### config.mk
export PLATFORM = ihp-sg13g2
export DESIGN_NAME = wb_port_arbiter
export DESIGN_NICKNAME = d
export VERILOG_FILES = /design/src/rtl/wb_port_arbiter_pkg.sv /design/src/rtl/wb_slow_fifo.sv /design/src/rtl/wb_port_arbiter.sv
export SDC_FILE = /design/constraint.sdc
export NUM_CORES = 1
export LEC_CHECK = 0
export ABC_AREA = 0
export BUFFER_PORTS_ARGS = -buffer_cell sg13g2_buf_4
export CORE_MARGIN = 20
export CORE_UTILIZATION = 45
export DETAILED_ROUTE_END_ITERATION = 10
export PLACE_DENSITY_LB_ADDON = 0.1
export SLEW_MARGIN = 15
export SYNTH_ARGS = -nofsm -noshare
export SYNTH_HDL_FRONTEND = slang
export SYNTH_HIERARCHICAL = 1
export SYNTH_SLANG_ARGS = --single-unit
### constraint.sdc
create_clock -name clk -period 2.1 [get_ports clk]
set_input_delay 0 -clock clk [delete_from_list [all_inputs] [get_ports clk]]
set_output_delay 0 -clock clk [all_outputs]
set_load 0.01 [all_outputs]
### src/rtl/wb_port_arbiter_pkg.sv
// Shared definitions for the regfile write-port arbiter: writeback select
// encodings, register address width and the derived drain mode.
package wb_port_arbiter_pkg;

    localparam int REG_ADDR_W = 5;

    localparam logic [1:0] WB_ZERO = 2'b00;
    localparam logic [1:0] WB_ALU  = 2'b01;
    localparam logic [1:0] WB_MEM  = 2'b10;
    localparam logic [1:0] WB_PC4  = 2'b11;

    typedef enum logic [1:0] {
        MODE_EMPTY = 2'b00,
        MODE_HOLD  = 2'b01,
        MODE_FORCE = 2'b10
    } drain_mode_t;

    function automatic logic [31:0] rd_onehot(input logic [REG_ADDR_W-1:0] rd);
        rd_onehot = 32'(1) << rd;
        rd_onehot[0] = 1'b0;
    endfunction

endpackage

### src/rtl/wb_slow_fifo.sv
// DEPTH-entry {rd, data} FIFO for slow-unit results; exposes head, occupancy
// and the OR of one-hot destinations of all live entries.
module wb_slow_fifo
    import wb_port_arbiter_pkg::*;
#(
    parameter int XLEN  = 64,
    parameter int DEPTH = 2
) (
    input  logic                       clk,
    input  logic                       rst,
    input  logic                       push,
    input  logic [REG_ADDR_W-1:0]      push_rd,
    input  logic [XLEN-1:0]            push_data,
    input  logic                       pop,
    output logic [REG_ADDR_W-1:0]      head_rd,
    output logic [XLEN-1:0]            head_data,
    output logic [$clog2(DEPTH):0]     count,
    output logic [31:0]                mask
);

    localparam int PW = $clog2(DEPTH);

    logic [PW-1:0]         wr_ptr;
    logic [PW-1:0]         rd_ptr;
    logic [DEPTH-1:0]      valid;
    logic [REG_ADDR_W-1:0] rd_mem   [DEPTH];
    logic [XLEN-1:0]       data_mem [DEPTH];

    // Control state is reset; payload storage is qualified by valid bits.
    always_ff @(posedge clk or posedge rst) begin
        if (rst) begin
            wr_ptr <= '0;
            rd_ptr <= '0;
            valid  <= '0;
            count  <= '0;
        end else begin
            if (push) begin
                valid[wr_ptr] <= 1'b1;
                wr_ptr        <= wr_ptr + PW'(1);
            end
            if (pop) begin
                valid[rd_ptr] <= 1'b0;
                rd_ptr        <= rd_ptr + PW'(1);
            end
            case ({push, pop})
                2'b10:   count <= count + 1'b1;
                2'b01:   count <= count - 1'b1;
                default: count <= count;
            endcase
        end
    end

    always_ff @(posedge clk) begin
        if (push) begin
            rd_mem[wr_ptr]   <= push_rd;
            data_mem[wr_ptr] <= push_data;
        end
    end

    assign head_rd   = rd_mem[rd_ptr];
    assign head_data = data_mem[rd_ptr];

    always_comb begin
        mask = '0;
        for (int i = 0; i < DEPTH; i++) begin
            if (valid[i]) mask = mask | rd_onehot(rd_mem[i]);
        end
    end

endmodule

### src/rtl/wb_port_arbiter.sv
// Regfile write-port arbiter: pipeline writeback has priority, slow-unit
// results are buffered and drained into idle slots or forced when starved.
module wb_port_arbiter
    import wb_port_arbiter_pkg::*;
#(
    parameter int XLEN         = 64,
    parameter int DEPTH        = 2,
    parameter int STARVE_LIMIT = 4
) (
    input  logic                  clk,
    input  logic                  rst,
    input  logic                  pipe_valid,
    input  logic                  pipe_we,
    input  logic [REG_ADDR_W-1:0] pipe_rd,
    input  logic [1:0]            pipe_wb_sel,
    input  logic [XLEN-1:0]       pipe_alu,
    input  logic [XLEN-1:0]       pipe_mem,
    input  logic [XLEN-1:0]       pipe_pc4,
    output logic                  pipe_stall,
    input  logic                  slow_valid,
    input  logic [REG_ADDR_W-1:0] slow_rd,
    input  logic [XLEN-1:0]       slow_data,
    output logic                  slow_ready,
    output logic                  rf_we,
    output logic [REG_ADDR_W-1:0] rf_rd,
    output logic [XLEN-1:0]       rf_wdata,
    output logic [31:0]           pending_mask
);

    localparam int CW = $clog2(DEPTH) + 1;
    localparam int AW = $clog2(STARVE_LIMIT + 1);

    logic [CW-1:0]         count;
    logic [REG_ADDR_W-1:0] head_rd;
    logic [XLEN-1:0]       head_data;
    logic                  push;
    logic                  pop;
    logic [AW-1:0]         age;
    logic                  pipe_wr;
    logic [XLEN-1:0]       pipe_data;
    drain_mode_t           mode;

    wb_slow_fifo #(
        .XLEN  (XLEN),
        .DEPTH (DEPTH)
    ) u_fifo (
        .clk       (clk),
        .rst       (rst),
        .push      (push),
        .push_rd   (slow_rd),
        .push_data (slow_data),
        .pop       (pop),
        .head_rd   (head_rd),
        .head_data (head_data),
        .count     (count),
        .mask      (pending_mask)
    );

    assign pipe_wr    = pipe_valid && pipe_we && (pipe_rd != '0);
    // Ready from registered occupancy only; x0 results are swallowed here.
    assign slow_ready = !rst && (count < CW'(DEPTH));
    assign push       = slow_valid && slow_ready && (slow_rd != '0);

    always_comb begin
        unique case (pipe_wb_sel)
            WB_ALU:  pipe_data = pipe_alu;
            WB_MEM:  pipe_data = pipe_mem;
            WB_PC4:  pipe_data = pipe_pc4;
            default: pipe_data = '0;
        endcase
    end

    always_comb begin
        if (count == '0)
            mode = MODE_EMPTY;
        else if (count == CW'(DEPTH) || age >= AW'(STARVE_LIMIT))
            mode = MODE_FORCE;
        else
            mode = MODE_HOLD;
    end

    always_comb begin
        rf_we      = 1'b0;
        rf_rd      = '0;
        rf_wdata   = '0;
        pipe_stall = 1'b0;
        pop        = 1'b0;
        if (!rst) begin
            if (mode == MODE_FORCE) begin
                rf_we      = 1'b1;
                rf_rd      = head_rd;
                rf_wdata   = head_data;
                pop        = 1'b1;
                pipe_stall = pipe_wr;
            end else if (pipe_wr) begin
                rf_we    = 1'b1;
                rf_rd    = pipe_rd;
                rf_wdata = pipe_data;
            end else if (mode == MODE_HOLD) begin
                rf_we    = 1'b1;
                rf_rd    = head_rd;
                rf_wdata = head_data;
                pop      = 1'b1;
            end
        end
    end

    // Head wait time; restarts whenever the head changes or the FIFO is empty.
    always_ff @(posedge clk or posedge rst) begin
        if (rst)
            age <= '0;
        else if (pop || count == '0)
            age <= '0;
        else if (age < AW'(STARVE_LIMIT))
            age <= age + 1'b1;
    end

endmodule

==> results.md, run 1 <==
Pwr:
- Across the VDD grid, the largest voltage drop is 0.00617 V.
- Of the total power, the clock network draws 0.230.
- The relative contribution of sequential cells to total power is 0.438.
- The net switching share of the total power is 0.242.
- The design internal power is 10.8 mW.
- The power density over the cells is 544 nW/um^2.
- The part of the power in combinational logic is 0.332.
- In this run the static leakage power is 1070 nW.
- For this design the total switching power over the nets is 3.44 mW.

Timing:
- Setup violations remaining at the end of the flow were counted as 0.
- The tightest slew margin relative to the limit is 0.837.
- The number of max-fanout violations in the final report is 1.
- The share of the clock period used by the worst path after layout is 0.847.
- The achievable clock frequency is 562 MHz.
- At the pin with the least slew margin, the transition time is 0.409 ns.
- The hold violation count in the final report was 0.
- The final number of max-transition violations is 0.
- After routing, the total negative slack on setup checks comes to 0 ns.
- Once routing completed, OpenROAD measured the worst setup slack at 0.321 ns.
- For the finished layout, the period the worst path requires is 1.78 ns.
- Setup repair after global routing left no endpoint under its margin.
- The worst hold slack is 0.0587 ns.
- For the final database, setup skew stands at 0.00530 ns.

Worst setup path:
- The worst path arrival time is 1.78 ns.
- The data required time at the worst endpoint is 2.10 ns.
- The slowest library cell on the worst path is sg13g2_mux2_1.
- Among the stages of the critical path, the cell type that occurs most often is sg13g2_buf_1.
- The number of buffers and inverters on the critical path is 3.
- The category of the worst setup path capture point is a primary output.
- The kind of cell with the highest combined delay on the critical path is buffers and inverters.
- In this run the worst path has a maximum fanout of 8.
- The path type of the worst setup path is flip-flop to primary output.
- The maximum single-stage delay on the critical path is 0.31 ns.
- STA classifies the critical path startpoint as a flip-flop.
- The signal on the critical path passes through mux2_1 > buf_1 > buf_1 > nor4_2 > a21o_1 > buf_4.

Yosys:
- The mean instance size in the synthesized netlist is 21.1 sq um.
- For this run, the number of Yosys warnings is 4.
- The netlist area before placement is 18000 sq um.
- The most used flip-flop cell after synthesis is sg13g2_dfrbpq_1.
- The fraction of post-synthesis cell area in the top cell type by area is 0.400.
- The netlist uses 35 different library cells.
- The fraction of the yosys area taken by sequential cells is 0.400.
- After synthesis the netlist holds a flip-flop and latch count of 147.
- The synthesized design spends more area on one cell type than any other, namely sg13g2_dfrbpq_1.
- In the post-synthesis netlist, the biggest area contributors are sg13g2_dfrbpq_1, sg13g2_mux2_1, sg13g2_a21o_1.
- After technology mapping, the gate count stands at 852.

Placement:
- Prior to clock tree synthesis, the placed netlist has a worst setup slack of 0.607 ns.
- The HPWL after detailed placement is 38600 um.
- In this run the tool buffered the top-level ports with 375 buffer cells.
- The congestion estimate from routability-driven global placement came to 0.615.

Route:
- For this run, design rule violations remaining after detail routing come to 0.
- The average routed wire per standard cell is 30.4 um.
- After detailed routing, the number of vias per cell comes to 5.54.
- The overall via count from detail_route is 8449.
- After detailed routing, the total wire length is 46300 um.
- After the first detailed-routing iteration, the DRC count stood at 364.
- The number of iterations in the first detailed-routing pass is 6.
- The number of nets with antenna violations after detailed routing is 0.

Clock tree:
- The register clock-pin slew on the reported worst setup and hold paths is 0.03 ns.
- Counting the buffers created by CTS gives 49.
- The maximum root-to-sink buffer count is 3.
- Once the clock tree was built, the resizer swapped 0 gates to a different size.
- The post-CTS setup buffer count is 0.
- The tree is rooted in a sg13g2_buf_8.
- TritonCTS built the clock tree.
- The clock tree synthesis step divided the H-tree into 5 levels.
- The clock latency reported for the late side of the worst-skew pair is 0.37 ns.
- The number of sinks driven by the clock tree is 147.

Final layout:
- The library cells used most frequently in the layout, excluding fill and tap cells, are sg13g2_buf_4, sg13g2_mux2_1, sg13g2_dfrbpq_1.
- Of the cells placed in the final design, the portion with a size suffix greater than 1 is 0.302.
- The final net count is 1788.
- The final antenna diode count is 0.
- The commonest non-fill, non-tap cell in the layout is sg13g2_buf_4.
- The layout overhead on the synthesized area is 44.9%.
- Fill cells in the final layout number 1891.

Global routing:
- The overall overflow remaining after global route is 0.
- The number of antenna violations at the first check in global routing is 0.
- The global-route usage over all layers is 0.105.
- The first-pass GRT wire length is 68800 um.
- The via count of the first global-routing pass is 9318.
- Entering global routing, the biggest net connects 17 pins.

Status:
- The final reports fail on fanout limit.
- The flow ran to the end, but the final reports show violations.

Floorplanning:
- The die covers 57600 sq um.
- The initial core utilization is 0.458.
- For this floorplan the total number of well-tap instances is 0.
- The initialized floorplan defines 52 standard-cell rows.
- For this design the top-level I/O count stands at 377.
- The core area is 39200 sq um.
- The die is 240 um wide.
- The die is 240 um tall.

Flow run:
- The tool flagged a number of max-cap violations equal to 0.

Min path:
- The path category of the worst min-delay check is input pin to flip-flop.
kinds of logic after synthesis:
logic type | after synthesis | synth area share
AND/OR/NAND/NOR | 147 | 0.0955
flip-flops | 147 | 0.400
XOR/XNOR | 6 | 0.00484
other | 2 | 0.000807
AO/OA/AOI/OAI | 172 | 0.108
multiplexers | 272 | 0.274
buffers and inverters | 106 | 0.116
per-layer routing:
metal   part of all wire  wire (um)  track usage  vias to the layer above
Metal1                 -          -            -                     4527
Metal2              0.55      25300        0.265                     3825
Metal3              0.44      20200        0.165                       97
Metal4             0.018        840     0.000528                        0
Metal5                 0          0            0                        -
per-stage QoR:
stage	std cells	util	area, sq um	total power, mW
6_report	1526	0.664	26100	14.2
5_1_grt	1526	0.664	26100	14.9
4_1_cts	1526	0.664	26100	14.3
3_5_place_dp	1394	0.595	23400	10.9
3_3_place_gp	1394	0.595	23400	10.8
2_1_floorplan	989	-	19000	9.59
flip-flops by register name, indices dropped and copies added (netlist names):
register / cells
u_fifo/wr_ptr: 1
age: 3
u_fifo/valid: 2
u_fifo/rd_ptr: 1
u_fifo/rd_mem: 10
u_fifo/count: 2
u_fifo/data_mem: 128
repair_timing:
| item | in CTS | in global routing |
|---|---|---|
| hold endpoints to repair | 139 | 0 |
| endpoints found under the setup margin | 0 | 0 |
| hold buffers | 70 | 0 |
Yosys cell counts (3+ instances only):
cell type and number:
sg13g2_a21o_1 69, sg13g2_a21oi_1 3, sg13g2_a22oi_1 66, sg13g2_and2_1 3, sg13g2_buf_1 17, sg13g2_buf_16 18, sg13g2_buf_2 18, sg13g2_buf_4 13
sg13g2_buf_8 32, sg13g2_dfrbpq_1 147, sg13g2_inv_1 8, sg13g2_mux2_1 272, sg13g2_nand2_1 8, sg13g2_nand2b_1 5, sg13g2_nand3_1 13, sg13g2_nand4_1 16
sg13g2_nor2_1 5, sg13g2_nor2b_1 12, sg13g2_nor3_1 3, sg13g2_nor4_1 50, sg13g2_nor4_2 20, sg13g2_o21ai_1 31, sg13g2_xnor2_1 4
worst register-to-register path, stage delays in order, from the launching register on:
cell             delay [ns]
sg13g2_dfrbpq_1        0.20
sg13g2_nor2_1          0.11
sg13g2_and3_1          0.22
sg13g2_nor2b_2         0.26
sg13g2_buf_2           0.19
sg13g2_buf_2           0.18
sg13g2_mux2_1          0.19
power groups by stage:
| stage | clock, mW | sequential, mW | combinational [mW] |
|---|---|---|---|
| after CTS | 3.31 | 6.24 | 4.75 |
| after global placement | 0 | 6.23 | 4.59 |
| after global routing | 3.43 | 6.34 | 5.11 |
| after detailed placement | 0 | 6.27 | 4.63 |
| after floorplan | 0 | 6.04 | 3.55 |
| final | 3.26 | 6.22 | 4.71 |
area by class of cell:
type | instances | area, sq um | share of cell area
sequential | 147 | 7200 | 0.276
clock buffer | 49 | 1500 | 0.0577
clock inverter | 13 | 70.8 | 0.00271
timing repair buffer | 573 | 7560 | 0.290
inverter | 8 | 43.5 | 0.00167
multi-input combinational | 597 | 8690 | 0.333
tie | 139 | 1010 | 0.0387
worst paths after layout:
kind | from | to | slack [ns] | depth (start not counted)
max | u_fifo/count[0] | rf_wdata[40] | 0.32 | 6
min | rst | u_fifo/wr_ptr | 0.06 | 4
max reg2reg | u_fifo/count[1] | u_fifo/data_mem[0][6] | 0.62 | 6
min reg2reg | u_fifo/wr_ptr | u_fifo/wr_ptr | 0.31 | 1
max in group asynchronous | rst | u_fifo/count[0] | 1.62 | 4
min in group asynchronous | rst | age[0] | 0.39 | 4
No activity file was read; power rests on OpenSTA's default activity.
==> inputs of run 2 (changes only) <==
Clock period 2.1 ns to 1.5 ns, I/O delays scaled along.
==> results.md, run 2 (same netlist as run 1, synthesis figures left out) <==
Status:
- The run finished, with violations left.
- The checks that failed: fanout limit.

Final layout:
- The library cells used most frequently in the layout, excluding fill and tap cells, are sg13g2_buf_4, sg13g2_mux2_1, sg13g2_dfrbpq_1.
- The final antenna diode count was 0 (unchanged).
- The final core utilization is 0.681 (+0.0166).
- The number of flip-flops under the largest register name is 128 (unchanged).
- The sequential cell area in the final layout is 7210 sq um (about the same).
- The multi-input gate area in the final layout was 8940 sq um (+2.9%).
- The largest register by flop count is u_fifo/data_mem.
- The final net count is 1806 (+1.0%).
- The number of fillers in the final layout is 1842 (-2.6%).
- The largest registers in the layout are u_fifo/data_mem (128), u_fifo/rd_mem (10), age (3).
- The area growth from synthesis to layout is 48.5%.
- The share of layout cells above drive strength 1 came to 0.342 (+0.0399).
- The commonest non-fill, non-tap cell in the layout is sg13g2_buf_4.
- The final instance count without filler cells came to 1544 (+1.2%).

Placement:
- The count of buffers from port buffering is 375 (unchanged).
- The HPWL after detailed placement is 39000 um (+0.88%).
- The total placed cells including tap cells is 1404 (+0.72%).
- The routability congestion estimate is 0.606 (-1.5%).

Timing:
- Setup repair after global routing could not meet its margin everywhere.
- The tightest slew margin relative to the limit came to 0.839 (+0.00243).
- The final number of max-transition violations is 0 (unchanged).
- The transition time at the pin with the least slew margin was 0.403 ns (-0.00610 ns).
- The number of max-fanout violations in the final report is 1 (unchanged).
- The time the worst path needs with I/O delays and setup is 1.41 ns.
- The hold violation count in the final report was 0 (unchanged).
- The share of the clock period used by the worst path after layout is 0.939.
- The achievable clock frequency is 710 MHz.
- The final-report setup violation count is 0 (unchanged).
- The worst hold slack came to 0.00284 ns (-0.0559 ns).
- The worst clock skew came to 0.00830 ns (+0.00300 ns).

Worst setup path:
- The largest driver fanout on the critical path was 8 (unchanged).
- The critical path launch point type is a flip-flop.
- The data required time at the worst endpoint is 1.50 ns (-0.60 ns).
- The dominant cell type by count on the critical path is sg13g2_buf_4.
- In this design, the largest share of critical-path delay is due to buffers and inverters.
- The maximum single-stage delay on the critical path is 0.23 ns (-0.08 ns).
- The combined buffer and inverter count along the critical path is 3 (unchanged).
- The category of the worst setup path capture point is a primary output.
- The worst path arrival time came to 1.41 ns (-0.37 ns).
- Among all stages on the critical path, the largest delay is contributed by sg13g2_mux2_2.
- The path type of the worst setup path is flip-flop to primary output.
- Walking the worst path, the cells encountered are mux2_2 > buf_4 > buf_4 > nor4_1 > a21o_1 > buf_4.

Route:
- The overall via count from detail_route is 8522 (+0.86%).
- The number of iterations in the first detailed-routing pass came to 4 (-2).
- The routed wire length is 47600 um (+2.8%).
- The number of nets with antenna violations after detailed routing came to 0 (unchanged).
- The average routed wire per standard cell was 30.8 um (+1.6%).
- The number of vias per cell came to 5.52 (-0.31%).
- The number of DRC markers in iteration 0 is 408 (+12%).
- The remaining routing DRC violations is 0 (unchanged).

Global routing:
- The first-pass GRT wire length is 69500 um (+0.89%).
- The overall overflow remaining after global route is 0 (unchanged).
- The global-route usage over all layers is 0.106 (+0.00143).
- The largest net degree at the start of global routing was 17 (unchanged).
- The via count of the first global-routing pass is 9296 (-0.24%).
- The number of antenna violations at the first check in global routing came to 0 (unchanged).

Floorplanning:
- The area of the die came to 57600 sq um (unchanged).
- The number of ports placed on the die boundary is 377 (unchanged).
- The core area is 39200 sq um (unchanged).
- The width of the die is 240 um (unchanged).
- The number of tap cells inserted is 0 (unchanged).
- The initial core utilization came to 0.458 (unchanged).
- The floorplan row count is 52 (unchanged).
- The vertical extent of the die is 240 um (unchanged).

Clock tree:
- The H-tree depth is 5 (unchanged).
- The number of sinks driven by the clock tree came to 147 (unchanged).
- The register clock-pin slew on the reported worst setup and hold paths is 0.02 ns (about the same).
- In this run the clock root is driven by a sg13g2_buf_8.
- The total clock buffers created by CTS is 49 (unchanged).
- TritonCTS built the clock tree.
- The maximum root-to-sink buffer count is 3 (unchanged).
- The clock latency reported for the late side of the worst-skew pair is 0.37 ns (about the same).

Pwr:
- The leakage power total is 1040 nW (-2.8%).
- The power density over the cells is 760 nW/um^2 (+40%).
- The largest voltage drop on the vdd net is 0.0201 V (+230%).

Flow run:
- The number of max-cap violations is 0 (unchanged).

Min path:
- The path category of the worst min-delay check is input pin to flip-flop.
run 2: cell types whose count changed in the layout (fill, tap and decap cells not counted), sizes merged:
cell	change
buf	+18
run 2: layout make-up:
| cell class | count | area share |
|---|---|---|
| clock buffer | 49 | 0.0563 |
| clock inverter | 13 | 0.00265 |
| inverter | 8 | 0.00163 |
| multi-input combinational | 597 | 0.335 |
| sequential | 147 | 0.270 |
| tie | 139 | 0.0377 |
| timing repair buffer | 591 | 0.298 |
run 2: worst register-to-register path: cells and delay by family, from the launching register on:
family | cells | stage delay (ns)
and+or+nand+nor | 3 | 0.48
DFF | 1 | 0.20
muxes | 1 | 0.19
buffers and inverters | 3 | 0.42
run 2: final timing paths:
kind,from,slack (ns),depth (start not counted),endpoint
worst max register to register,u_fifo/count[1],0.10,7,u_fifo/data_mem[0][22]
worst max-delay path,u_fifo/count[0],0.09,6,rf_wdata[45]
worst min-delay path,rst,0.003,4,u_fifo/wr_ptr
max in group asynchronous,rst,1.27,3,u_fifo/valid[1]
min in group asynchronous,rst,0.14,3,age[0]
worst min register to register,u_fifo/wr_ptr,0.30,1,u_fifo/wr_ptr
run 2: where the power goes:
part,switching (mW),internal [mW]
Clock,1.39,3.19
Combinational,2.79,4.18
Sequential,0.791,7.98
run 2: what timing repair did:
| action | 4_1_cts | 5_1_grt |
|---|---|---|
| endpoints found under the hold margin | 139 | 0 |
| hold buffers | 70 | 0 |
| setup buffers | 1 | 7 |
| resized for setup | 20 | 37 |
| setup endpoints to repair | 69 | 60 |
| pin swaps | 0 | 1 |
run 2: per-stage QoR:
step | setup slack, ns | TNS (ns) | instance area (sq um) | total power [mW]
2_1_floorplan | 0.310 | 0 | 19000 | 13.4
3_3_place_gp | 0.184 | 0 | 23600 | 15.3
3_5_place_dp | -0.0521 | -0.375 | 23600 | 15.4
4_1_cts | 0.00100 | 0 | 26400 | 20.3
5_1_grt | -0.0160 | -0.0295 | 26700 | 21.2
6_report | 0.0908 | 0 | 26700 | 20.3
run 2: metal layers:
layer,vias to the layer above,global-route usage,routed length (um)
Metal4,0,0.00113,897
Metal2,3833,0.269,26100
Metal5,-,0,0
Metal1,4564,-,-
Metal3,125,0.167,20700
==> inputs of run 3 (changes only) <==
Settings changed: CORE_UTILIZATION 45 to 48, CTS_CLUSTER_DIAMETER set to 80.
==> results.md, run 3 (same netlist as run 1, synthesis figures left out) <==
Route:
- The overall via count from detail_route was 8523 (+0.012%).
- The routed wire length came to 47200 um (-0.98%).
- The average routed wire per standard cell came to 30.5 um (-1.1%).
- The number of iterations in the first detailed-routing pass is 4 (unchanged).
- The Metal4 wirelength from detailed routing is 646 um (-28%).
- The number of nets with antenna violations after detailed routing is 0 (unchanged).
- The sum of Metal3 wire segment lengths after detailed routing is 20800 um (+0.54%).
- The number of DRC markers in iteration 0 is 474 (+16%).
- The remaining routing DRC violations came to 0 (unchanged).
- The number of vias per cell was 5.51 (-0.12%).
- The length of routed wiring on Metal2 came to 25700 um (-1.3%).

Global routing:
- The number of antenna violations at the first check in global routing was 0 (unchanged).
- The largest net degree at the start of global routing is 17 (unchanged).
- The via count of the first global-routing pass is 9400 (+1.1%).
- The global-route usage over all layers is 0.112 (+0.00594).
- The first-pass GRT wire length is 69800 um (+0.52%).
- The overall overflow remaining after global route came to 0 (unchanged).

Worst setup path:
- The timing endpoint of the critical path is rf_wdata[55].
- The source of the worst register-to-register timing path is u_fifo/count[1].
- The most critical setup path has its startpoint at u_fifo/count[0].
- The category of the worst setup path capture point is a primary output.
- The data required time at the worst endpoint is 1.50 ns (about the same).
- The slack of the worst reg-to-reg path is 0.15 ns (+0.05 ns).
- The largest driver fanout on the critical path is 8 (unchanged).
- The cell depth of the worst flop-to-flop path came to 6 (-1).
- The worst setup path is launched from a flip-flop.
- The worst path arrival time is 1.43 ns (+0.02 ns).
- In this run the critical register-to-register path is captured at u_fifo/data_mem[0][17].
- The path type of the worst setup path is flip-flop to primary output.

Final layout:
- The share of layout cells above drive strength 1 came to 0.343 (+0.000851).
- The library cell used most frequently in the layout, excluding fill and tap cells, is sg13g2_buf_4.
- The largest registers in the layout are u_fifo/data_mem (128), u_fifo/rd_mem (10), age (3).
- The final antenna diode count was 0 (unchanged).
- The top cell types in the final layout, fill and taps aside, are sg13g2_buf_4, sg13g2_mux2_1, sg13g2_dfrbpq_1.
- The number of fillers in the final layout is 1617 (-12%).
- The number of flip-flops under the largest register name came to 128 (unchanged).
- The final net count was 1808 (+0.11%).
- The post-route standard cell area excluding fillers is 26700 sq um (about the same).
- The largest register by flop count is u_fifo/data_mem.
- The layout overhead on the synthesized area is 48.5% (about the same).

Placement:
- The count of buffers from port buffering is 375 (unchanged).
- The routability congestion estimate was 0.604 (-0.45%).
- The worst slack after detailed placement is 0.0978 ns (+0.150 ns).
- The HPWL after detailed placement came to 38100 um (-2.2%).
- The post-placement cell area was 23600 sq um (about the same).

Timing:
- The time the worst path needs with I/O delays and setup is 1.43 ns (+0.0179 ns).
- The worst hold slack is 0.0423 ns (+0.0394 ns).
- The transition time at the pin with the least slew margin was 0.446 ns (+0.0429 ns).
- The final-report setup violation count is 0 (unchanged).
- The share of the clock period used by the worst path after layout is 0.951 (+0.0119).
- The smallest setup slack after layout came to 0.0730 ns (-0.0179 ns).
- The number of max-fanout violations in the final report was 1 (unchanged).
- The tightest slew margin relative to the limit was 0.822 (-0.0171).
- The worst clock skew is 0.00786 ns (-0.000439 ns).
- Setup repair after global routing could not meet its margin everywhere.
- The final number of max-transition violations is 0 (unchanged).
- The hold violation count in the final report is 0 (unchanged).
- The achievable clock frequency is 701 MHz (-1.3%).

Floorplanning:
- The number of ports placed on the die boundary came to 377 (unchanged).
- The number of tap cells inserted was 0 (unchanged).
- The floorplan row count is 50 (-3.8%).
- The initial core utilization is 0.492 (+0.0337).
- The core area came to 36600 sq um (-6.9%).
- The area of the die is 54600 sq um (-5.2%).
- The vertical extent of the die came to 234 um (-2.6%).
- The width of the die is 234 um (-2.6%).

Status:
- The checks that failed: fanout limit.
- The flow ran to the end, but the final reports show violations.

Clock tree:
- The total clock buffers created by CTS came to 49 (unchanged).
- The register clock-pin slew on the reported worst setup and hold paths was 0.03 ns (about the same).
- TritonCTS built the clock tree.
- The H-tree depth is 5 (unchanged).
- The clock latency reported for the late side of the worst-skew pair is 0.37 ns (about the same).
- The maximum root-to-sink buffer count came to 3 (unchanged).
- The root buffer cell chosen for the clock tree is sg13g2_buf_8.
- The number of sinks driven by the clock tree is 147 (unchanged).

Min path:
- The critical hold path startpoint is rst.
- The path category of the worst min-delay check is input pin to flip-flop.

Pwr:
- The power density over the cells is 762 nW/um^2 (+0.23%).
- The leakage power total was 868 nW (-16%).
- The largest voltage drop on the vdd net was 0.0238 V (+18%).

Flow run:
- The number of max-cap violations is 0 (unchanged).
-- run 3: area by class of cell --
class,count,area (sq um),area share
multi-input combinational,597,8900,0.333
timing repair buffer,593,7990,0.299
sequential,147,7210,0.270
clock buffer,49,1500,0.0563
tie,139,1010,0.0377
clock inverter,13,70.8,0.00265
inverter,8,43.5,0.00163
-- run 3: per-stage QoR --
step	TNS [ns]	cells	total power [mW]	utilization
floorplan	0	989	13.4	-
CTS	-0.00632	1537	20.3	0.722
finish	0	1546	20.4	0.731
detailed placement	0	1403	15.5	0.646
global placement	0	1403	15.3	0.646
global route	-0.254	1546	21.3	0.731
-- run 3: timing repair --
item	CTS	global route
gates cloned	0	0
gates resized for setup	13	34
endpoints found under the setup margin	68	67
pin swaps	0	3
hold buffers	70	0
setup buffers	2	9
endpoints found under the hold margin	139	0
-- run 3: where the power goes --
group | switching [mW] | internal [mW]
Sequential | 0.775 | 7.98
Clock | 1.39 | 3.18
Combinational | 2.82 | 4.22
-- run 3: worst min-delay path by stage --
stage | cells after the start | endpoint | slack, ns
4_1_cts | 4 | u_fifo/wr_ptr | 0.003
3_5_place_dp | 2 | u_fifo/data_mem[1][52] | 0.20
5_1_grt | 4 | u_fifo/wr_ptr | 0.03
6_report | 4 | u_fifo/wr_ptr | 0.04
3_3_place_gp | 2 | u_fifo/data_mem[1][3] | 0.20
2_1_floorplan | 1 | u_fifo/data_mem[0][30] | 0.13
-- run 3: routing by layer --
layer   GRT usage  share of wire
Metal2      0.280           0.55
Metal3      0.179           0.44
Metal4    0.00104          0.014
Metal5          0              0
-- run 3: worst max-delay path, cell delays in order (launching register included) --
cell	delay, ns
sg13g2_dfrbpq_2	0.21
sg13g2_mux2_1	0.21
sg13g2_buf_4	0.14
sg13g2_buf_2	0.13
sg13g2_nor4_1	0.14
sg13g2_a21o_1	0.13
sg13g2_buf_4	0.11
